--- config.mk ---
export PLATFORM = ihp-sg13g2
export DESIGN_NAME = signal_debouncer
export DESIGN_NICKNAME = d
export VERILOG_FILES = /design/src/rtl/signal_debouncer_pkg.sv /design/src/rtl/signal_debouncer_synchronizer.sv /design/src/rtl/signal_debouncer.sv
export SDC_FILE = /design/constraint.sdc
export NUM_CORES = 1
export LEC_CHECK = 0
export BUFFER_PORTS_ARGS = -buffer_cell sg13g2_buf_2
export CAP_MARGIN = 20
export CORE_AREA = 25 25 88 91
export CTS_CLUSTER_DIAMETER = 80
export DETAILED_ROUTE_END_ITERATION = 8
export DIE_AREA = 0 0 113 116
export GPL_TIMING_DRIVEN = 1
export PLACE_DENSITY = 0.66
export SLEW_MARGIN = 20
export SYNTH_ARGS = -nofsm -noshare
export SYNTH_HDL_FRONTEND = slang
export SYNTH_HIERARCHICAL = 1
export SYNTH_SLANG_ARGS = --single-unit
--- constraint.sdc ---
create_clock -name clock -period 2.1 [get_ports clock]
set_input_delay 0.42 -clock clock [delete_from_list [all_inputs] [get_ports clock]]
set_output_delay 0.42 -clock clock [all_outputs]
set_load 0.005 [all_outputs]
--- src/rtl/signal_debouncer_pkg.sv ---
// Shared types for the input debouncer.
// FSM state encoding and a pending-state decode.
package signal_debouncer_pkg;

  typedef enum logic [1:0] {
    ST_LOW    = 2'd0,
    PEND_HIGH = 2'd1,
    ST_HIGH   = 2'd2,
    PEND_LOW  = 2'd3
  } dbnc_state_e;

  function automatic logic is_pending(
    input dbnc_state_e st
  );
    return (st == PEND_HIGH) ||
           (st == PEND_LOW);
  endfunction

endpackage

--- src/rtl/signal_debouncer_synchronizer.sv ---
// Multi-flop synchronizer for asynchronous
// single-bit inputs, with a settable reset level.
module synchronizer #(
  parameter int   STAGES      = 2,
  parameter logic RESET_VALUE = 1'b0
) (
  input  logic clock,
  input  logic reset,
  input  logic data_in,
  output logic data_out
);

  logic [STAGES-1:0] sync_q;

  always_ff @(posedge clock) begin
    if (reset) begin
      sync_q <= {STAGES{RESET_VALUE}};
    end else begin
      sync_q <= {sync_q[STAGES-2:0], data_in};
    end
  end

  assign data_out = sync_q[STAGES-1];

endmodule

--- src/rtl/signal_debouncer.sv ---
// Synchronizes and debounces a raw input, reporting
// in-progress qualification and rejected glitches.
module signal_debouncer #(
  parameter int   SYNC_STAGES        = 2,
  parameter int   DEBOUNCE_CYCLES    = 16,
  parameter logic RESET_VALUE        = 1'b0,
  parameter int   GLITCH_COUNT_WIDTH = 8
) (
  input  logic                          clock,
  input  logic                          reset,
  input  logic                          signal,
  input  logic                          glitch_clear,
  output logic                          debounced,
  output logic                          bouncing,
  output logic                          glitch,
  output logic [GLITCH_COUNT_WIDTH-1:0] glitch_count
);

  import signal_debouncer_pkg::*;

  localparam int CW =
    $clog2(DEBOUNCE_CYCLES + 1);
  localparam logic [CW-1:0] LAST =
    CW'(DEBOUNCE_CYCLES - 1);
  localparam logic [GLITCH_COUNT_WIDTH-1:0] GMAX =
    '1;
  localparam dbnc_state_e RST_ST =
    RESET_VALUE ? ST_HIGH : ST_LOW;

  logic                          s;
  dbnc_state_e                   state_q;
  logic [CW-1:0]                 cnt_q;
  logic [CW-1:0]                 cnt_d;
  logic                          deb_q;
  logic                          glitch_q;
  logic [GLITCH_COUNT_WIDTH-1:0] gcnt_q;
  logic                          reject;

  synchronizer #(
    .STAGES      (SYNC_STAGES),
    .RESET_VALUE (RESET_VALUE)
  ) u_sync (
    .clock    (clock),
    .reset    (reset),
    .data_in  (signal),
    .data_out (s)
  );

  assign cnt_d  = cnt_q + 1'b1;
  assign reject =
    ((state_q == PEND_HIGH) && !s) ||
    ((state_q == PEND_LOW)  &&  s);

  always_ff @(posedge clock) begin
    if (reset) begin
      state_q  <= RST_ST;
      cnt_q    <= '0;
      deb_q    <= RESET_VALUE;
      glitch_q <= 1'b0;
      gcnt_q   <= '0;
    end else begin
      glitch_q <= reject;
      unique case (state_q)
        ST_LOW: begin
          if (s) begin
            if (DEBOUNCE_CYCLES == 1) begin
              state_q <= ST_HIGH;
              deb_q   <= 1'b1;
            end else begin
              state_q <= PEND_HIGH;
              cnt_q   <= CW'(1);
            end
          end
        end
        PEND_HIGH: begin
          if (!s) begin
            state_q <= ST_LOW;
            cnt_q   <= '0;
          end else if (cnt_q == LAST) begin
            state_q <= ST_HIGH;
            cnt_q   <= '0;
            deb_q   <= 1'b1;
          end else begin
            cnt_q <= cnt_d;
          end
        end
        ST_HIGH: begin
          if (!s) begin
            if (DEBOUNCE_CYCLES == 1) begin
              state_q <= ST_LOW;
              deb_q   <= 1'b0;
            end else begin
              state_q <= PEND_LOW;
              cnt_q   <= CW'(1);
            end
          end
        end
        PEND_LOW: begin
          if (s) begin
            state_q <= ST_HIGH;
            cnt_q   <= '0;
          end else if (cnt_q == LAST) begin
            state_q <= ST_LOW;
            cnt_q   <= '0;
            deb_q   <= 1'b0;
          end else begin
            cnt_q <= cnt_d;
          end
        end
      endcase
      // clear has priority over a same-cycle glitch
      if (glitch_clear) begin
        gcnt_q <= '0;
      end else if (reject && (gcnt_q != GMAX)) begin
        gcnt_q <= gcnt_q + 1'b1;
      end
    end
  end

  assign debounced    = deb_q;
  assign bouncing     = is_pending(state_q);
  assign glitch       = glitch_q;
  assign glitch_count = gcnt_q;

endmodule

==> flow_summary.ini, run 1 <==
[run_status]
outcome = completed

[clocking]
postCtsHoldBufs = 0
clkTransAtPathRegs_ns = 0.06
htreeDepth = 2
postCtsSetupBuffers = 0
insertion_delay_ns = 0.19
numCtsBuffers = 5
cts.repair.resized = 0
clockBufferDepth = 2
clock_sinks = 19
cts_tree = done
cts_root_buffer = buf_2

[yosys]
synth_top_flop_cell = dfrbpq_1
yosys.area_share.simple_pct = 26.3
synth_comb_area_leader = simple AND/OR/NAND/NOR gates
synthDistinctLibCells = 27
synthMuxAreaShare_pct = 1.04
synth_compound_area_share_pct = 10.7
synthXorXnorAreaFrac_pct = 4.16
yosysTopAreaCell = dfrbpq_1
ys_seq_elements = 19
ys_seq_area_share_pct = 53.4
yosysWarnings = 4
avgSynthCellArea_sq_um = 16.6
synth_top_area_share_pct = 53.4
yosys-top-cells-area = dfrbpq_1 53%, a21oi_1 5.7%, nand2_1 4.6%, nand3_1 3.6%, nor2_1 2.9%
postSynthCellCount = 105
syn_area_sq_um = 1740

[detailed_routing]
wl_metal2_um = 1630
drc = 0
ant_nets = 0
metal4_length_um = 19
finalWirelength_um = 2900
avgRoutedWirePerCell_um = 20.4
metal3WireLength_um = 1250
viasPerCell = 5.35
dr.pass1.iters = 3
vias = 759
dr.first_iter.drc_count = 54

[setup_path]
path_class = flip-flop to output port
r2r-start = cnt_q[0]
crit_end = bouncing
crit_required_ns = 1.68
r2r_slack_ns = 1.04
timing.rr.end = debounced
crit_path_max_fanout = 7
startpoint = state_q[0]
endpoint_kind = output port
reg2reg_depth = 4
start_kind = flip-flop
crit_arrival_ns = 0.68

[timing]
period_needed_ns = 1.10
slew_viol_final = 0
hold_viol = 0
fin_setup_tns_ns = 0
rsz0062_at_grt = false
finalSetupViolations = 0
drv_fanout = 0
worst_pin_slew_ns = 0.258
period_share_pct = 52.4
worst_hold_slack_ns = 0.271
fmax_mhz = 909
relSlewSlack_pct = 89.7
finClkSkew_ns = 0.00550

[global_route]
grt_antenna_before_repair = 0
gr-total-overflow = 0
grt_usage_pct = 3.44
grt_pass1_wl_um = 4960
grt_start_max_net_pins = 9
first_global_vias = 818

[die]
rows = 17
core_area_sq_um = 4010
die_area_sq_um = 13100
fp.dieH_um = 116
die_w_um = 113
tap-cell-count = 0
ios = 15
start_util_pct = 43.5

[power_and_ir_drop]
power_density_nw_per_um2 = 317
clock_power_share_pct = 19.2
power_uw = 647
comb_power_share_pct = 3.7
p_int_uw = 552
p_sw_uw = 94.6
pwr-share-seq_pct = 77.0
p_leak_nw = 126
swShare_pct = 14.6
vdd_drop_max_mv = 2.13

[cells_and_area]
area_growth_pct = 17.2
final_cell_mix = 19 x buf_2, 19 x dfrbpq_1, 19 x tiehi
drive_above_1_share_pct = 14.8
diodes = 0
nets = 147
post-route-util_pct = 51.0

[place]
gp_congestion = 0.482
port_buffers = 14
dpl.hpwl_um = 2300

[job]
drv_cap = 0

[min_path]
hold_path_class = flip-flop to flip-flop
==> per-stage QoR <==
| stage | instances | setup WS [ns] | cell area (sq um) |
|---|---|---|---|
| 6_report | 142 | 1.00 | 2040 |
| 5_1_grt | 142 | 0.890 | 2040 |
| 4_1_cts | 142 | 0.975 | 2040 |
| 3_5_place_dp | 136 | 1.06 | 1990 |
| 3_3_place_gp | 136 | 1.09 | 1990 |
| 2_1_floorplan | 122 | 1.14 | 1870 |
==> layout make-up <==
class                      count  area (sq um)
fill                         250          1970
sequential                    19           931
multi-input combinational     74           737
timing repair buffer          17           149
tie                           19           138
clock buffer                   5          45.4
inverter                       7          38.1
clock inverter                 1          5.44
==> how the worst min path moves through the flow <==
stage / cells past startpoint / slack, ns / endpoint / startpoint
global placement: 1 / 0.26 / u_sync/sync_q[1] / u_sync/sync_q[0]
finish: 1 / 0.27 / u_sync/sync_q[1] / u_sync/sync_q[0]
detailed placement: 1 / 0.27 / u_sync/sync_q[1] / u_sync/sync_q[0]
floorplan: 1 / 0.24 / u_sync/sync_q[1] / u_sync/sync_q[0]
global route: 1 / 0.29 / u_sync/sync_q[1] / u_sync/sync_q[0]
CTS: 1 / 0.28 / u_sync/sync_q[1] / u_sync/sync_q[0]
==> critical path, cell delays in order, from the launching register on <==
cell,delay [ns]
dfrbpq_1,0.22
buf_1,0.16
buf_2,0.12
==> power groups by stage <==
stage / Combinational (mW) / Clock [mW] / Sequential (mW)
detailed placement: 0.0239 / 0 / 0.507
finish: 0.0241 / 0.124 / 0.498
global placement: 0.0232 / 0 / 0.506
floorplan: 0.0149 / 0 / 0.506
CTS: 0.0240 / 0.131 / 0.498
global route: 0.0281 / 0.146 / 0.497
==> state kept, by name, summed over array words and instances, names as in the netlist <==
name,cells
u_sync/sync_q,2
glitch_count,8
glitch,1
debounced,1
cnt_q,5
state_q,2
==> cells by family (layout without fill, tap and decap cells) <==
family / after synthesis / in the layout
and+or+nand+nor: 49 / 49
AOI/OAI and AO/OA: 19 / 19
DFF: 19 / 19
buffers and inverters: 10 / 30
xor gates and xnor gates: 5 / 5
other: 2 / 19
muxes: 1 / 1
==> per-layer routing <==
| metal | GRT usage [%] | part of all wire [%] |
|---|---|---|
| Metal5 | 0 | 0 |
| Metal4 | 0 | 0.66 |
| Metal3 | 5.26 | 43 |
| Metal2 | 8.86 | 56 |
==> synth_stat cells (2+ instances only) <==
cell	n
nand3_1	7
buf_1	2
inv_1	7
nand4_1	4
nand3b_1	2
o21ai_1	5
nor2b_1	2
a21oi_1	11
xnor2_1	2
xor2_1	3
nand2_1	11
and2_1	2
and3_1	3
dfrbpq_1	19
nor3_1	2
and4_1	3
tiehi	2
nor2_1	7
a221oi_1	2
nand2b_1	2
Power figures use the tool's default switching activity.
==> run 2: changes to the inputs <==
PLACE_DENSITY = 0.69   (was 0.66)
clock period = 1 ns   (was 2.1 ns; I/O delays follow)
==> run 2 against run 1 <==
  * Critical path depth grew 3
  * Clock skew down 0.0014 ns
  * Combinational power rose by 140%
  * Clock-buffer cell count is the same
  * Clock power is 100% higher
  * Sequential power up 110%
  * Die area stayed put
  * Critical path type is now flip-flop to flip-flop
==> flow_summary.ini, run 2 (synthesized netlist as in run 1, its figures left out) <==
[run_status]
outcome = completed

[timing]
period_needed_ns = 0.942
hold_viol = 0
worst_hold_slack_ns = 0.164
fmax_mhz = 1060
drv_fanout = 0
finalSetupViolations = 0
period_share_pct = 94.2
finClkSkew_ns = 0.00409
slew_viol_final = 0
worst_pin_slew_ns = 0.203
relSlewSlack_pct = 91.9

[setup_path]
reg2reg_depth = 5
start_kind = flip-flop
timing.rr.end = cnt_q[3]
crit_path_max_fanout = 5
worstPathCellList = xnor2_1 > buf_2 > nor2_1 > nand3b_1 > a21oi_1
endpoint_kind = flip-flop
crit_arrival_ns = 1.00
crit_required_ns = 1.06
max_stage_delay_ns = 0.22
path_class = flip-flop to flip-flop
r2r-start = u_sync/sync_q[1]
slowest_stage = dfrbpq_2
r2r_slack_ns = 0.06

[power_and_ir_drop]
comb_power_share_pct = 4.3
p_int_mw = 1.16
p_sw_uw = 194
power_density_nw_per_um2 = 626
power_mw = 1.36
pwr-share-seq_pct = 77.0
vdd_drop_max_mv = 6.90
p_leak_nw = 118
swShare_pct = 14.3
clock_power_share_pct = 18.7

[clocking]
clock_sinks = 19
cts_tree = done
clockBufferDepth = 2
numCtsBuffers = 5
cts_root_buffer = buf_2
htreeDepth = 2
clkTransAtPathRegs_ns = 0.06
insertion_delay_ns = 0.19
postCtsHoldBufs = 0

[min_path]
holdPathStages = 2
hold_end = u_sync/sync_q[0]
hold_path_class = primary input to flip-flop
min_from = signal

[die]
ios = 15
die_w_um = 113
core_area_sq_um = 4010
rows = 17
fp.dieH_um = 116
start_util_pct = 43.5
die_area_sq_um = 13100
tap-cell-count = 0

[detailed_routing]
finalWirelength_um = 3210
dr.first_iter.drc_count = 34
vias = 844
drc = 0
avgRoutedWirePerCell_um = 20.5
viasPerCell = 5.38
ant_nets = 0
routed.top_layer = Metal4
wl_metal2_um = 1870
dr.pass1.iters = 4
metal4_length_um = 55
metal3WireLength_um = 1290

[place]
port_buffers = 14
gp_congestion = 0.483
dpl.hpwl_um = 2480

[global_route]
grt_pass1_wl_um = 4970
grt_usage_pct = 3.47
grt_start_max_net_pins = 8
grt_antenna_before_repair = 0
gr-total-overflow = 0
first_global_vias = 847

[cells_and_area]
final_common_cell = buf_2
nets = 162
drive_above_1_share_pct = 17.8
diodes = 0
final_cell_mix = 22 x buf_2, 19 x tiehi, 16 x dfrbpq_1
area_growth_pct = 24.5
largest_reg_flops = 8

[job]
drv_cap = 0
## run 2: routing by layer
| metal | vias up | GRT usage [%] |
|---|---|---|
| Metal1 | 463 | - |
| Metal2 | 367 | 9.07 |
| Metal3 | 14 | 5.18 |
| Metal4 | 0 | 0 |
| Metal5 | - | 0 |
## run 2: power by group through the flow
stage	Sequential [mW]	Clock (mW)	Combinational, mW
2_1_floorplan	1.06	0	0.0314
3_3_place_gp	1.06	0	0.0530
3_5_place_dp	1.06	0	0.0545
4_1_cts	1.05	0.263	0.0559
5_1_grt	1.04	0.298	0.0669
6_report	1.05	0.254	0.0582
## run 2: how the worst max path moves through the flow
| stage | from | to | slack, ns | cells past startpoint |
|---|---|---|---|---|
| 4_1_cts | u_sync/sync_q[1] | glitch_count[6] | 0.01 | 4 |
| 6_report | u_sync/sync_q[1] | cnt_q[3] | 0.06 | 5 |
| 3_3_place_gp | u_sync/sync_q[1] | glitch_count[5] | 0.06 | 4 |
| 3_5_place_dp | u_sync/sync_q[1] | cnt_q[3] | 0.01 | 5 |
| 5_1_grt | u_sync/sync_q[1] | glitch_count[6] | -0.008 | 4 |
| 2_1_floorplan | u_sync/sync_q[1] | glitch_count[5] | 0.04 | 4 |
## run 2: layout make-up
cell class	instances	area [sq um]
clock buffer	5	45.4
clock inverter	1	5.44
fill	253	1840
inverter	7	38.1
multi-input combinational	74	744
sequential	19	936
tie	19	138
timing repair buffer	32	263
## run 2: repair_timing
item,in CTS,in global routing
setup endpoints to repair,1,11
gates resized for setup,0,7
pin swaps,1,5
setup buffers,2,2
## run 2: critical path, delay by kind of cell, from the launching register on
kind | cells | cell delay [ns]
xor gates and xnor gates | 1 | 0.15
and+or+nand+nor | 2 | 0.23
DFF | 1 | 0.22
buffers and inverters | 1 | 0.13
AOI/OAI and AO/OA | 1 | 0.08
## run 2: metrics by stage
step / TNS [ns] / setup slack, ns / cells / cell area (sq um) / utilization (%)
2_1_floorplan: 0 / 0.0407 / 122 / 1870 / -
3_3_place_gp: 0 / 0.0623 / 147 / 2070 / 51.7
3_5_place_dp: 0 / 0.0135 / 147 / 2070 / 51.7
4_1_cts: 0 / 0.0102 / 155 / 2140 / 53.3
5_1_grt: -0.0148 / -0.00835 / 157 / 2170 / 54.1
6_report: 0 / 0.0584 / 157 / 2170 / 54.1
==> run 3: changes to the inputs <==
PLACE_DENSITY = 0.68   (was 0.69)
SYNTH_HIERARCHICAL = unset   (was 1)
==> run 3 against run 2 <==
  * Final cell count is 1.9% lower
  * Combinational power is 5.3% lower
  * Register-to-register slack hardly changed
  * Die area did not move
  * Setup slack worse by 0.010 ns
  * Via count down 0.95%
  * Critical path depth unchanged
  * Area after synthesis shrank 1.7%
  * Clock-buffer cell count stayed put
==> flow_summary.ini, run 3 <==
[timing]
finalSetupViolations = 0
rsz0062_at_grt = true
fin_setup_tns_ns = 0
worst_pin_slew_ns = 0.179
slew_viol_final = 0
drv_fanout = 0
period_needed_ns = 0.952
finClkSkew_ns = 0.00742
fmax_mhz = 1050
period_share_pct = 95.2
relSlewSlack_pct = 92.9
hold_viol = 0

[yosys]
postSynthCellCount = 100
yosys-top-cells-count = 19 x dfrbpq_1, 11 x a21oi_1, 8 x nor3_1, 7 x nand3_1, 6 x nand2_1
ys_seq_area_share_pct = 54.3
yosys-top-cells-area = dfrbpq_1 54%, a21oi_1 5.8%, nor3_1 4.2%, nand3_1 3.7%, nand4_1 3.2%
syn_area_sq_um = 1710
ys_seq_elements = 19
synth_top_area_share_pct = 54.3
avgSynthCellArea_sq_um = 17.1
synthDistinctLibCells = 25
yosysWarnings = 1
yosysTopAreaCell = dfrbpq_1
synth_top_flop_cell = dfrbpq_1
yosys.cell_count.top_type = dfrbpq_1

[cells_and_area]
largest_reg_flops = 8
stdcell_area_sq_um = 2180
area_growth_pct = 27.4
nets = 159
final_cell_mix = 20 x buf_2, 19 x tiehi, 16 x buf_1
diodes = 0
drive_above_1_share_pct = 19.5
final_common_cell = buf_2

[global_route]
gr-total-overflow = 0
first_global_vias = 837
grt_util_metal3_pct = 5.35
grt_usage_pct = 3.50
grt.busiest_layer = Metal2
grt_antenna_before_repair = 0
grt_start_max_net_pins = 9
grt_pass1_wl_um = 5030
gr-usage-metal2_pct = 9.00
grt_use_metal4_pct = 0

[die]
fp.dieH_um = 116
ios = 15
rows = 17
tap-cell-count = 0
core_area_sq_um = 4010
die_area_sq_um = 13100
start_util_pct = 42.8
die_w_um = 113

[power_and_ir_drop]
power_density_nw_per_um2 = 626
vdd_drop_max_mv = 2.99
power_mw = 1.37
p_leak_nw = 121

[setup_path]
slowest_stage = dfrbpq_2
worstPathCellList = xor2_1 > buf_1 > nor2_2 > nand3_1 > mux2_1
endpoint_kind = flip-flop
r2r_slack_ns = 0.05
start_kind = flip-flop
crit_arrival_ns = 1.03
cp_top_family = simple AND/OR/NAND/NOR gates
path_class = flip-flop to flip-flop
crit_path_max_fanout = 4
reg2reg_depth = 5
timing.rr.end = glitch_count[1]
crit_required_ns = 1.08
r2r-start = u_sync.sync_q[1]
crit_buf_inv = 1
max_stage_delay_ns = 0.21

[clocking]
htreeDepth = 2
numCtsBuffers = 5
postCtsHoldBufs = 0
insertion_delay_ns = 0.20
clkTransAtPathRegs_ns = 0.06
cts_tree = done
clockBufferDepth = 2
clock_sinks = 19
cts_root_buffer = buf_2

[detailed_routing]
viasPerCell = 5.43
vias = 836
dr.first_iter.drc_count = 44
dr.pass1.iters = 4
finalWirelength_um = 3020
drc = 0
ant_nets = 0
avgRoutedWirePerCell_um = 19.6

[place]
gp_congestion = 0.498
port_buffers = 14
dpl.hpwl_um = 2290
place_area_sq_um = 2060

[min_path]
hold_end = u_sync.sync_q[0]
hold_path_class = primary input to flip-flop
min_from = signal
holdPathStages = 2

[run_status]
outcome = completed

[job]
drv_cap = 0
-- run 3: per-layer routing --
layer / up-vias / share of wire [%] / wire length (um)
Metal5: - / 0 / 0
Metal4: 0 / 0.76 / 23
Metal1: 459 / - / -
Metal3: 8 / 41 / 1230
Metal2: 369 / 59 / 1770
-- run 3: final cells by class --
| class | count | area (sq um) |
|---|---|---|
| timing repair buffer | 32 | 276 |
| fill | 232 | 1830 |
| sequential | 19 | 938 |
| tie | 19 | 138 |
| inverter | 5 | 27.2 |
| multi-input combinational | 73 | 755 |
| clock inverter | 1 | 5.44 |
| clock buffer | 5 | 45.4 |
-- run 3: worst max path at each step --
stage / start / endpoint / cells past startpoint
final: u_sync.sync_q[1] / glitch_count[1] / 5
after global routing: glitch_count[0] / glitch_count[5] / 5
after detailed placement: glitch_count[1] / glitch_count[5] / 4
after floorplan: u_sync.sync_q[1] / glitch_count[5] / 4
after global placement: glitch_count[1] / glitch_count[5] / 4
after CTS: glitch_count[1] / glitch_count[5] / 4
-- run 3: worst register-to-register path: stages, from the launching register on --
cell	delay [ns]
dfrbpq_2	0.21
xor2_1	0.15
buf_1	0.11
nor2_2	0.09
nand3_1	0.13
mux2_1	0.16
-- run 3: report_power, final --
part | switching (mW) | internal (mW)
combinational | 0.0343 | 0.0208
sequential | 0.00570 | 1.04
clock | 0.164 | 0.102
-- run 3: repair_timing --
item,4_1_cts,5_1_grt
setup endpoints to repair,0,7
gates resized for setup,0,8
setup buffers,0,4
-- run 3: metrics by stage --
step                hold WS (ns)  util (%)  instances  worst slack, ns
floorplan                  0.246         -        118           0.0772
global placement           0.249      51.4        144           0.0452
detailed placement         0.253      51.4        144           0.0257
CTS                        0.142      52.6        150          0.00828
global route               0.127      54.5        154          -0.0348
finish                     0.149      54.5        154           0.0484
-- run 3: cells by family after synthesis --
kind of cell	share of synthesized area [%]
flops	54.3
mux	2.12
xor+xnor	3.39
compound gates	7.94
simple gates	29.4
buf+inv	2.43
other cells	0.423
